$ cat src/rtl/uart_rx_fsm.sv
// uart_rx_fsm -- UART 8N1 receiver, the link-side peer of tx_fsm.
//
// The RX line is brought into the clk domain through a two-flop
// synchroniser. The start bit is qualified at mid-bit. Each data bit
// and the stop bit are then sampled one full bit period apart, which
// places every sample at the centre of its bit.
//
// Handshake: valid is a one-cycle strobe. No ready is involved; the
// consumer must take data_out in the cycle valid is high. data_out
// holds the last correctly framed byte until the next valid strobe.
// frame_err is a one-cycle strobe that marks a discarded byte. It is
// never high in the same cycle as valid.
//
// Ports
//   clk        in   1  system clock, rising edge
//   RSTn       in   1  asynchronous reset, active-low
//   RX         in   1  serial line, idle high, asynchronous to clk
//   data_out   out  8  last correctly framed byte, LSB received first
//   valid      out  1  one-cycle pulse: data_out updated this cycle
//   frame_err  out  1  one-cycle pulse: stop bit sampled low, byte dropped
//   busy       out  1  high whenever the FSM is not in IDLE
//   state_dbg  out  3  current FSM state, for checkers and debug
module uart_rx_fsm #(
  parameter int CLKS_PER_BIT = 10
) (
  input  logic       clk,
  input  logic       RSTn,
  input  logic       RX,
  output logic [7:0] data_out,
  output logic       valid,
  output logic       frame_err,
  output logic       busy,
  output logic [2:0] state_dbg
);

  localparam int CW = $clog2(CLKS_PER_BIT);
  localparam int H  = (CLKS_PER_BIT - 1) / 2;
  // The counter register lags the edge count by one. When it holds H-1,
  // this edge is the H-th edge after entering START, which is mid-bit.
  localparam logic [CW-1:0] START_LAST = CW'(H - 1);
  localparam logic [CW-1:0] BIT_LAST   = CW'(CLKS_PER_BIT - 1);

  typedef enum logic [2:0] {
    IDLE  = 3'd0,
    START = 3'd1,
    DATA  = 3'd2,
    STOP  = 3'd3,
    BRK   = 3'd4
  } state_t;

  state_t        state, state_n;
  logic [CW-1:0] cnt, cnt_n;
  logic [2:0]    idx, idx_n;
  logic [7:0]    shreg, shreg_n;
  logic [7:0]    data_n;
  logic          valid_n, ferr_n;
  logic          sync1, rx_s;

  // The synchroniser resets to 1 (idle line), so a reset release
  // cannot look like a start edge.
  always_ff @(posedge clk or negedge RSTn) begin
    if (!RSTn) begin
      sync1 <= 1'b1;
      rx_s  <= 1'b1;
    end else begin
      sync1 <= RX;
      rx_s  <= sync1;
    end
  end

  always_ff @(posedge clk or negedge RSTn) begin
    if (!RSTn) begin
      state     <= IDLE;
      cnt       <= '0;
      idx       <= '0;
      shreg     <= '0;
      data_out  <= '0;
      valid     <= 1'b0;
      frame_err <= 1'b0;
    end else begin
      state     <= state_n;
      cnt       <= cnt_n;
      idx       <= idx_n;
      shreg     <= shreg_n;
      data_out  <= data_n;
      valid     <= valid_n;
      frame_err <= ferr_n;
    end
  end

  always_comb begin
    state_n = state;
    cnt_n   = cnt;
    idx_n   = idx;
    shreg_n = shreg;
    data_n  = data_out;
    valid_n = 1'b0;
    ferr_n  = 1'b0;
    case (state)
      IDLE: begin
        if (!rx_s) begin
          state_n = START;
          cnt_n   = '0;
        end
      end
      START: begin
        if (cnt == START_LAST) begin
          cnt_n = '0;
          idx_n = '0;
          // A line that is high again at mid-bit was a glitch.
          // Return to IDLE quietly in that case.
          state_n = rx_s ? IDLE : DATA;
        end else begin
          cnt_n = cnt + CW'(1);
        end
      end
      DATA: begin
        if (cnt == BIT_LAST) begin
          cnt_n        = '0;
          shreg_n[idx] = rx_s;
          if (idx == 3'd7) begin
            state_n = STOP;
          end else begin
            idx_n = idx + 3'd1;
          end
        end else begin
          cnt_n = cnt + CW'(1);
        end
      end
      STOP: begin
        if (cnt == BIT_LAST) begin
          cnt_n = '0;
          if (rx_s) begin
            data_n  = shreg;
            valid_n = 1'b1;
            state_n = IDLE;
          end else begin
            ferr_n  = 1'b1;
            state_n = BRK;
          end
        end else begin
          cnt_n = cnt + CW'(1);
        end
      end
      BRK: begin
        // Wait for the line to go high again. Without this state, a
        // held-low line (break) would start a stream of bogus frames.
        if (rx_s) state_n = IDLE;
      end
      default: begin
        state_n = IDLE;
        cnt_n   = '0;
      end
    endcase
  end

  assign busy      = (state != IDLE);
  assign state_dbg = state;

endmodule

$ cat config.mk
export PLATFORM = asap7
export DESIGN_NAME = uart_rx_fsm
export DESIGN_NICKNAME = d
export VERILOG_FILES = /design/src/rtl/uart_rx_fsm.sv
export SDC_FILE = /design/constraint.sdc
export NUM_CORES = 1
export LEC_CHECK = 0
export BUFFER_PORTS_ARGS = -buffer_cell BUFx2_ASAP7_75t_R
export CORE_UTILIZATION = 45
export CORNER = BC
export DETAILED_ROUTE_END_ITERATION = 8
export PLACE_DENSITY = 0.67
export SLEW_MARGIN = 30
export SYNTH_ARGS = -nofsm -noshare
export SYNTH_HDL_FRONTEND = slang
export SYNTH_SLANG_ARGS = --single-unit
$ cat constraint.sdc
# times in ps, capacitances in fF
create_clock -name clk -period 180 [get_ports clk]
set_clock_uncertainty 15 [all_clocks]
set_input_delay 9 -clock clk [delete_from_list [all_inputs] [get_ports clk]]
set_output_delay 9 -clock clk [all_outputs]
set_load 3 [all_outputs]
==> results of run 1 <==
worst paths after layout:
check | start | end | slack [ps] | depth (start not counted)
max reg2reg | cnt[2]$_DFFE_PN0P_ | data_out[5]$_DFFE_PN0P_ | -12 | 6
max | cnt[2]$_DFFE_PN0P_ | data_out[5]$_DFFE_PN0P_ | -12 | 6
min in group clk | RX | sync1$_DFF_PN1_ | 14 | 6
min reg2reg | sync1$_DFF_PN1_ | rx_s$_DFF_PN1_ | 17 | 1
max in group asynchronous | RSTn | rx_s$_DFF_PN1_ | 102 | 4
min | RSTn | state_dbg[0]$_DFFE_PN0P_ | 4 | 4
layout by cell type, fill, tap and decap left out, types with 2 or more instances in the layout:
cell type,instances
OR4x1,4
OR2x2,3
AND2x4,9
AND3x1,9
BUFx3,25
AOI21x1,20
NAND2x1,6
AO21x1,9
TIEHIx1,30
NOR2x2,2
DFFASRHQNx1,30
AND3x4,2
BUFx6f,5
AND4x1,6
NOR2x1,5
AND2x2,4
INVx1,21
NAND2x2,2
OR3x1,5
OA21x2,2
BUFx2,28
registers in the layout, indices dropped and copies added (netlist names):
signal     flops
cnt            4
data_out       8
frame_err      1
idx            3
rx_s           1
shreg          8
state_dbg      3
sync1          1
valid          1
power by group:
part	switching (W)	internal [W]	total, W
Sequential	0.0000680	0.000291	0.000359
Combinational	0.000340	0.000379	0.000719
Clock	0.0000913	0.000103	0.000194
Total	0.000499	0.000773	0.00127
per-stage QoR:
step	total power, W	instance area (sq um)	hold WS, ps
after floorplan	0.000840	25.3	-31.8
after global placement	0.00102	29.6	-4.82
after detailed placement	0.00103	29.6	-4.64
after CTS	0.00125	31.4	0.476
after global routing	0.00131	31.7	5.45
final	0.00127	31.7	4.29
area by class of cell:
cell class                      instances  area (sq um)
Sequential cell                        30          11.4
Fill cell                             276          19.1
Clock inverter                          1        0.0875
Timing Repair Buffer                   53          4.59
Inverter                               23          1.08
Tie cell                               30          1.31
Clock buffer                            7         0.773
Multi-Input combinational cell         99          10.9
Tap cell                               52          1.52
critical path: cells and delay by family, from the launching register on:
family                 cells  cell delay [ps]
flip-flops                 1               55
buffers and inverters      2               27
AO/OA/AOI/OAI              1                8
AND/OR/NAND/NOR            3               71
layer usage:
metal	global-route usage	routed length [microns]	share of wire	up-vias
M1	-	-	-	673
M2	0.146	162	0.38	941
M3	0.133	223	0.52	87
M4	0.0227	37	0.086	13
M5	0.0173	8	0.019	0
M6	0	0	0	0
M7	0	0	0	-
cells by family (layout without fill, tap and decap cells):
logic type             Yosys count  count (layout)  share of synthesized area
AND/OR/NAND/NOR                 61              61                      0.268
buffers and inverters           30              84                     0.0709
other                            1              30                    0.00183
XOR/XNOR                         1               1                    0.00672
AO/OA/AOI/OAI                   37              37                      0.176
flip-flops                      30              30                      0.476
what timing repair did:
action                                 in CTS  in global routing
setup buffers                               3                  2
hold buffers                                7                  1
setup endpoints to repair                  23                 25
pin swaps                                  12                  9
gates resized for setup                     2                  2
endpoints found under the hold margin      31                  1
==> summary.txt, run 1 <==
Global routing
  • Largest net degree at the start of global routing: 31
  • Global-route wire length before repair: roughly 730 microns
  • Number of global-route vias before repair: approximately 1,600
  • GRT overflow: 0
  • GRT Util Overall: 0.0655

Worst hold path
  • HP Class: primary input to asynchronous set/reset pin

Place
  • Final HPWL DP: between 300 and 400 microns
  • RD Place Congestion: about 0.56
  • Place WS: -7.48 ps
  • Placed insts: between 200 and 300
  • PortBufs: 16

Worst setup path
  • Crit-path max FO: 9
  • Worst path cell trace: INVx2 -> OR4x2 -> OR3x1 -> BUFx6f -> AND2x4 -> AOI21x1
  • Crit-path slowest cell: DFFASRHQNx1
  • CP peak stage delay: roughly 55 ps
  • Worst Setup Path Type: flip-flop to flip-flop
  • CP startpoint kind: flip-flop
  • CP required: between 150 and 200 ps
  • Crit. End Element: flip-flop
  • Arrival @ worst endpoint: a little over 200 ps

Synth
  • Synthesized instance count: between 150 and 200
  • Leading area contributor after synthesis: DFFASRHQNx1
  • Area contributors post-synth: DFFASRHQNx1 48%, AOI21x1 9.8%, AND2x4 5.5%
  • Sequential element share of the synthesized area: 0.476
  • Mapped Area: between 20 and 25 sq um
  • Most common library cells after synthesis: 30 x DFFASRHQNx1, 21 x INVx1, 20 x AOI21x1
  • Synth warnings: 1
  • Most common cell in the netlist: DFFASRHQNx1
  • Synth unique cells: 32
  • Primary FF master, synth: DFFASRHQNx1
  • Top cell type's share of synthesized area: 0.476
  • Syn avg cell area: approximately 0.15 sq um
  • Synth Register Bits: 30
  • Async SR Flop Fraction: 1.00

STA
  • RSZ-0062 raised after global routing: true
  • Setup tns final: -171 ps
  • Tightest Pin Transition: approximately 100 ps
  • Final worst-path cycle share: 1.07
  • FMAX: a little over 5000 MHz
  • Worst relative slew slack: 0.694
  • Hold Fails Final Rpt: 0
  • Final worst setup slack: -12.4 ps
  • Final setup vio count: 21
  • Final min period: slightly below 200 ps
  • Final Max Slew Viols: 0

Drt
  • DR WL/cell: ~1.5 microns
  • Drt drc: 0
  • Post-DRT Antenna Nets: 0
  • Vias per cell: 5.81
  • Drt total wl: 432 microns
  • DR vias: 1,714
  • Initial drt markers: 49
  • DR pass1 iterations: 2

Clock tree
  • TritonCTS clock tree: done
  • Worst-case clock buffer depth: 2
  • H-Tree Depth: 2
  • CTS sink count: 30
  • CTS buffer count: 5
  • Clk slew on worst S/H paths: between 20 and 25 ps
  • Root Buffer: BUFx2
  • Later-pin clock latency in the skew report: 37 ps

Power
  • PD cells: roughly 40,000 nW/um^2
  • P_leak: around 17 nW
  • VDD IR max: roughly 6600 uV

Floorplanning
  • Core box area: just over 50 sq um
  • Die X: 9.28 microns
  • Initial core utilization: 0.470
  • Row Count: 26
  • # IOs: 17
  • Die height: 9.28 microns
  • Die ar.: around 86 sq um

Final layout
  • Final core utilization: 0.624
  • Share of cells above drive strength 1: 0.383
  • Ant diodes: 0
  • Fin nets: between 200 and 250
  • Non-Filler Instances: 295
  • Synth-to-Final Area Change: 32.7%

Status
  • Failing checks: negative setup slack
  • Status: complete, but fails checks

Job
  • Max cap viols: 0
Power figures use the tool's default switching activity.
==> run 2: changes to the inputs <==
--- a/config.mk
+++ b/config.mk
@@ -8,2 +8,3 @@
 export BUFFER_PORTS_ARGS = -buffer_cell BUFx2_ASAP7_75t_R
+export CAP_MARGIN = 5
 export CORE_UTILIZATION = 45
==> constraint.sdc (replaced) <==
# times in ps, capacitances in fF
create_clock -name clk -period 180 [get_ports clk]
set_clock_uncertainty 15 [all_clocks]
set_input_delay 36 -clock clk [delete_from_list [all_inputs] [get_ports clk]]
set_output_delay 36 -clock clk [all_outputs]
set_load 3 [all_outputs]
==> run 2 against run 1 <==
The run still ends with negative setup slack unresolved. Register-to-register slack about the same. Clock-buffer cell count increased by 1. Sequential cell count unchanged. Combinational power increased by 14%. Critical path type unchanged. Largest cell class unchanged. Highest routed layer unchanged.
==> summary.txt, run 2 (same netlist as run 1, synthesis figures left out) <==
Drt
  • DR vias: about 1,800
  • Initial drt markers: 24
  • Drt total wl: around 460 microns
  • M3 Wirelength: 247 microns
  • DR pass1 iterations: 2
  • WL M4: between 30 and 40 microns
  • DR WL/cell: 1.49 microns
  • Post-route M2 wirelength: between 150 and 200 microns
  • Drt drc: 0
  • Post-DRT Antenna Nets: 0
  • Vias per cell: a little under 6

Worst setup path
  • Buf/Inv on CP: 1
  • Worst Setup Path Type: flip-flop to flip-flop
  • Arrival @ worst endpoint: 201 ps
  • Reg-to-reg endpoint: data_out[7]$_DFFE_PN0P_
  • Crit. End Element: flip-flop
  • Crit-path max FO: 10
  • FF-to-FF setup slack: -13 ps
  • CP startpoint kind: flip-flop
  • Top delay family on crit path: simple AND/OR/NAND/NOR gates
  • R2R depth: 5
  • Reg2reg start: cnt[0]$_DFFE_PN0P_
  • Worst path cell trace: OR4x2 -> OR3x1 -> BUFx6f -> AND2x4 -> AOI21x1
  • CP peak stage delay: about 56 ps
  • CP required: between 150 and 200 ps
  • Crit-path slowest cell: DFFASRHQNx1

STA
  • RSZ-0062 raised after global routing: true
  • Worst relative slew slack: 0.725
  • Hold Fails Final Rpt: 0
  • Tightest Pin Transition: between 80 and 90 ps
  • Worst hold margin: 1.30 ps
  • FMAX: a little over 5000 MHz
  • Final worst-path cycle share: 1.07
  • Final min period: roughly 190 ps
  • Final setup vio count: 23
  • Final worst setup slack: -12.6 ps
  • Setup tns final: -198 ps
  • Final Max Slew Viols: 0

Global routing
  • Largest net degree at the start of global routing: 26
  • GRT Util Overall: 0.0665
  • Global-route wire length before repair: 741 microns
  • Number of global-route vias before repair: roughly 1,600
  • GRT overflow: 0

Floorplanning
  • # IOs: 17
  • Die height: about 9.3 microns
  • Die X: 9.28 microns
  • Initial core utilization: 0.470
  • Die ar.: roughly 86 sq um
  • Row Count: 26
  • Core box area: 50.8 sq um

Clock tree
  • H-Tree Depth: 2
  • CTS sink count: 30
  • Clk slew on worst S/H paths: roughly 22 ps
  • Worst-case clock buffer depth: 2
  • CTS buffer count: 5
  • Later-pin clock latency in the skew report: approximately 37 ps
  • TritonCTS clock tree: done
  • Root Buffer: BUFx2

Power
  • PD cells: slightly above 40,000 nW/um^2
  • NetSw: between 0.0005 and 0.0006 W
  • P_leak: between 15 and 20 nW
  • Switching share of power: 0.379
  • VDD IR max: between 7000 and 8000 uV
  • Reg power frac: 0.259
  • Combinational power share: 0.600
  • Int Pwr: roughly 0.00085 W
  • Clock power frac: 0.141

Final layout
  • Non-Filler Instances: between 300 and 400
  • Commonest non-fill, non-tap cell in the layout: BUFx3
  • Synth-to-Final Area Change: 39.1%
  • Share of cells above drive strength 1: 0.420
  • Commonest non-fill, non-tap cells in the layout: 39 x BUFx3, 30 x DFFASRHQNx1, 30 x TIEHIx1
  • Fill cells: between 200 and 300
  • Combined area of the multi-input logic cells: 11.1 sq um
  • Final Instance Area: 33.2 sq um
  • Ant diodes: 0
  • Largest regs: data_out: 8 flops, shreg: 8 flops, cnt: 4 flops
  • Fin nets: roughly 260
  • Reg area: between 10 and 15 sq um

Place
  • PortBufs: 16
  • Final HPWL DP: 328 microns
  • DP Area: a little under 30 sq um
  • RD Place Congestion: about 0.55
  • Placed insts: 275

Status
  • Failing checks: negative setup slack
  • Status: complete, but fails checks

Job
  • Max cap viols: 0

Worst hold path
  • HP Class: primary input to asynchronous set/reset pin
==> run 2: changes by cell type in the layout (fill, tap and decap cells not counted) <==
cell,delta
INVx2,+1
BUFx3,+14
BUFx6f,+4
NAND2x1,-1
INVx6,+1
NAND2x2,+1
AND2x2,-1
INVx1,-1
AND2x4,+1
BUFx2,-6
INVx5,-1
==> run 2: worst max path at each step <==
stage                             start                 endpoint  cells after the start
3_3_place_gp         cnt[2]$_DFFE_PN0P_  data_out[1]$_DFFE_PN0P_                      6
5_1_grt        state_dbg[2]$_DFFE_PN0P_                     busy                      4
6_report             cnt[0]$_DFFE_PN0P_  data_out[7]$_DFFE_PN0P_                      5
4_1_cts        state_dbg[2]$_DFFE_PN0P_                     busy                      4
2_1_floorplan        cnt[1]$_DFFE_PN0P_  data_out[0]$_DFFE_PN0P_                      6
3_5_place_dp         cnt[2]$_DFFE_PN0P_  data_out[0]$_DFFE_PN0P_                      6
==> run 2: through the flow <==
stage          worst slack (ps)   util  power [W]
2_1_floorplan             -14.2      -   0.000840
3_3_place_gp              -5.92  0.585    0.00102
3_5_place_dp              -6.61  0.585    0.00103
4_1_cts                   -10.6  0.646    0.00134
5_1_grt                   -15.4  0.654    0.00140
6_report                  -12.6  0.654    0.00136
==> run 2: power by group through the flow <==
| stage | sequential (W) | combinational (W) | clock, W |
|---|---|---|---|
| 3_5_place_dp | 0.000367 | 0.000663 | 0 |
| 2_1_floorplan | 0.000349 | 0.000491 | 0 |
| 4_1_cts | 0.000355 | 0.000790 | 0.000193 |
| 3_3_place_gp | 0.000363 | 0.000656 | 0 |
| 6_report | 0.000354 | 0.000817 | 0.000192 |
| 5_1_grt | 0.000358 | 0.000846 | 0.000201 |
==> run 2: routing by layer <==
metal / GRT usage / share of wire
M7: 0 / 0
M6: 0 / 0
M5: 0.0182 / 0.020
M4: 0.0231 / 0.081
M3: 0.136 / 0.54
M2: 0.146 / 0.36
==> run 2: final cells by class <==
class	count	share of cell area
Timing Repair Buffer	64	0.177
Multi-Input combinational cell	99	0.333
Clock buffer	8	0.0255
Inverter	23	0.0334
Timing Repair inverter	1	0.00264
Tie cell	30	0.0395
Sequential cell	30	0.343
Tap cell	52	0.0457
==> run 2: what timing repair did <==
action,CTS,global route
setup endpoints to repair,26,27
resized for setup,11,5
hold endpoints to repair,23,0
cloned,0,1
pin swaps,14,6
hold buffers,3,0
setup buffers,19,3
==> run 3: changes to the inputs <==
ABC_CLOCK_PERIOD_IN_PS = 180   (was not set)
HOLD_SLACK_MARGIN = 6.0   (was not set)
==> run 3 against run 2 <==
The run still ends with negative setup slack unresolved. Die area unchanged. Largest cell class unchanged. Highest routed layer unchanged. Register-to-register slack hardly changed. Cell count grew 0.98%. Total power increased by 0.11%.
==> summary.txt, run 3 (same netlist as run 1, synthesis figures left out) <==
Worst setup path
  • Reg2reg start: cnt[0]$_DFFE_PN0P_
  • Worst Setup Path Type: flip-flop to flip-flop
  • Reg-to-reg endpoint: data_out[7]$_DFFE_PN0P_
  • Arrival @ worst endpoint: roughly 200 ps
  • Crit-path max FO: 10
  • CP startpoint kind: flip-flop
  • FF-to-FF setup slack: -13 ps
  • R2R depth: 5
  • CP required: between 150 and 200 ps
  • Crit. End Element: flip-flop

STA
  • Hold Fails Final Rpt: 0
  • Tightest Pin Transition: around 80 ps
  • Final setup vio count: 23
  • RSZ-0062 raised after global routing: true
  • FMAX: between 5000 and 6000 MHz
  • Final worst-path cycle share: 1.07
  • Final worst setup slack: -13.3 ps
  • Final min period: between 150 and 200 ps
  • Final Max Slew Viols: 0
  • Worst hold margin: between 10 and 15 ps
  • Worst relative slew slack: 0.744

Final layout
  • Fin nets: 260
  • Synth-to-Final Area Change: 40.0%
  • Fill cells: about 250
  • Commonest non-fill, non-tap cell in the layout: BUFx3
  • Ant diodes: 0
  • Commonest non-fill, non-tap cells in the layout: 39 x BUFx3, 30 x DFFASRHQNx1, 30 x TIEHIx1
  • Share of cells above drive strength 1: 0.426
  • Largest regs: data_out: 8 flops, shreg: 8 flops, cnt: 4 flops

Status
  • Status: complete, but fails checks
  • Failing checks: negative setup slack

Clock tree
  • Later-pin clock latency in the skew report: roughly 37 ps
  • CTS buffer count: 5
  • Worst-case clock buffer depth: 2
  • TritonCTS clock tree: done
  • H-Tree Depth: 2
  • Clk slew on worst S/H paths: 22 ps
  • CTS sink count: 30
  • Root Buffer: BUFx2

Drt
  • DR vias: 1,797
  • DR WL/cell: 1.48 microns
  • Post-DRT Antenna Nets: 0
  • Vias per cell: approximately 5.8
  • DR pass1 iterations: 3
  • Drt total wl: roughly 460 microns
  • Initial drt markers: 32
  • Drt drc: 0

Power
  • P_leak: 19.6 nW
  • Tot Pwr: about 0.0014 W
  • PD cells: approximately 41,000 nW/um^2
  • VDD IR max: between 7000 and 8000 uV

Floorplanning
  • Die ar.: 86.2 sq um
  • Core box area: around 50 sq um
  • Die height: slightly above 9 microns
  • Row Count: 26
  • Initial core utilization: 0.470
  • Die X: 9.28 microns
  • # IOs: 17

Job
  • Max cap viols: 0

Place
  • RD Place Congestion: between 0.5 and 0.6
  • Place WS: -6.61 ps
  • PortBufs: 16
  • Final HPWL DP: ~330 microns

Worst hold path
  • HP Class: primary input to asynchronous set/reset pin

Global routing
  • GRT Util Overall: 0.0670
  • Largest net degree at the start of global routing: 24
  • Global-route wire length before repair: ~740 microns
  • Number of global-route vias before repair: roughly 1,700
  • GRT overflow: 0
-- run 3: cell types whose count changed in the layout (fill, tap and decap cells not counted) --
| cell | delta |
|---|---|
| BUFx2 | +3 |
-- run 3: repair_timing --
| action | 4_1_cts | 5_1_grt |
|---|---|---|
| hold buffers | 6 | 0 |
| pin swaps | 14 | 6 |
| setup buffers | 19 | 3 |
| gates cloned | 0 | 1 |
| resized for setup | 11 | 5 |
| endpoints found under the setup margin | 26 | 27 |
| endpoints found under the hold margin | 23 | 0 |
-- run 3: metrics by stage --
step	utilization	TNS (ps)	cells	cell area, sq um
4_1_cts	0.651	-143	307	33.1
5_1_grt	0.658	-253	310	33.4
3_3_place_gp	0.585	-59.2	275	29.7
3_5_place_dp	0.585	-89.0	275	29.7
6_report	0.658	-202	310	33.4
2_1_floorplan	-	-129	189	25.3
-- run 3: report_power, final --
part	internal, W	leakage, nW	switching, W	total (W)
registers	0.000291	3.13	0.0000627	0.000354
clock network	0.000106	0.641	0.0000854	0.000192
logic	0.000449	15.8	0.000369	0.000819
-- run 3: routing by layer --
| layer | global-route usage | routed length (microns) | up-vias |
|---|---|---|---|
| M7 | 0 | 0 | - |
| M6 | 0 | 0 | 0 |
| M5 | 0.0182 | 9 | 0 |
| M4 | 0.0236 | 40 | 15 |
| M3 | 0.138 | 247 | 103 |
| M2 | 0.145 | 164 | 976 |
| M1 | - | - | 703 |
-- run 3: worst max-delay path by stage --
stage | start | slack [ps] | end | cells after the start
after detailed placement | cnt[2]$_DFFE_PN0P_ | -7 | data_out[0]$_DFFE_PN0P_ | 6
after CTS | state_dbg[2]$_DFFE_PN0P_ | -11 | busy | 4
after floorplan | cnt[1]$_DFFE_PN0P_ | -14 | data_out[0]$_DFFE_PN0P_ | 6
final | cnt[0]$_DFFE_PN0P_ | -13 | data_out[7]$_DFFE_PN0P_ | 5
after global routing | state_dbg[2]$_DFFE_PN0P_ | -15 | busy | 4
after global placement | cnt[2]$_DFFE_PN0P_ | -6 | data_out[1]$_DFFE_PN0P_ | 6
-- run 3: worst max-delay path, stage by stage (launching register included) --
cell and delay [ps]:
DFFASRHQNx1 56, OR4x2 37, OR3x1 23, BUFx6f 19
AND2x4 18, AOI21x1 8
-- run 3: layout make-up --
cell class	instances	area (sq um)	area share
multi-input combinational	99	11.1	0.331
sequential	30	11.4	0.340
clock buffer	8	0.846	0.0253
tie	30	1.31	0.0393
inverter	23	1.11	0.0332
timing repair buffer	67	6.11	0.183
tap	52	1.52	0.0454
timing repair inverter	1	0.0875	0.00262
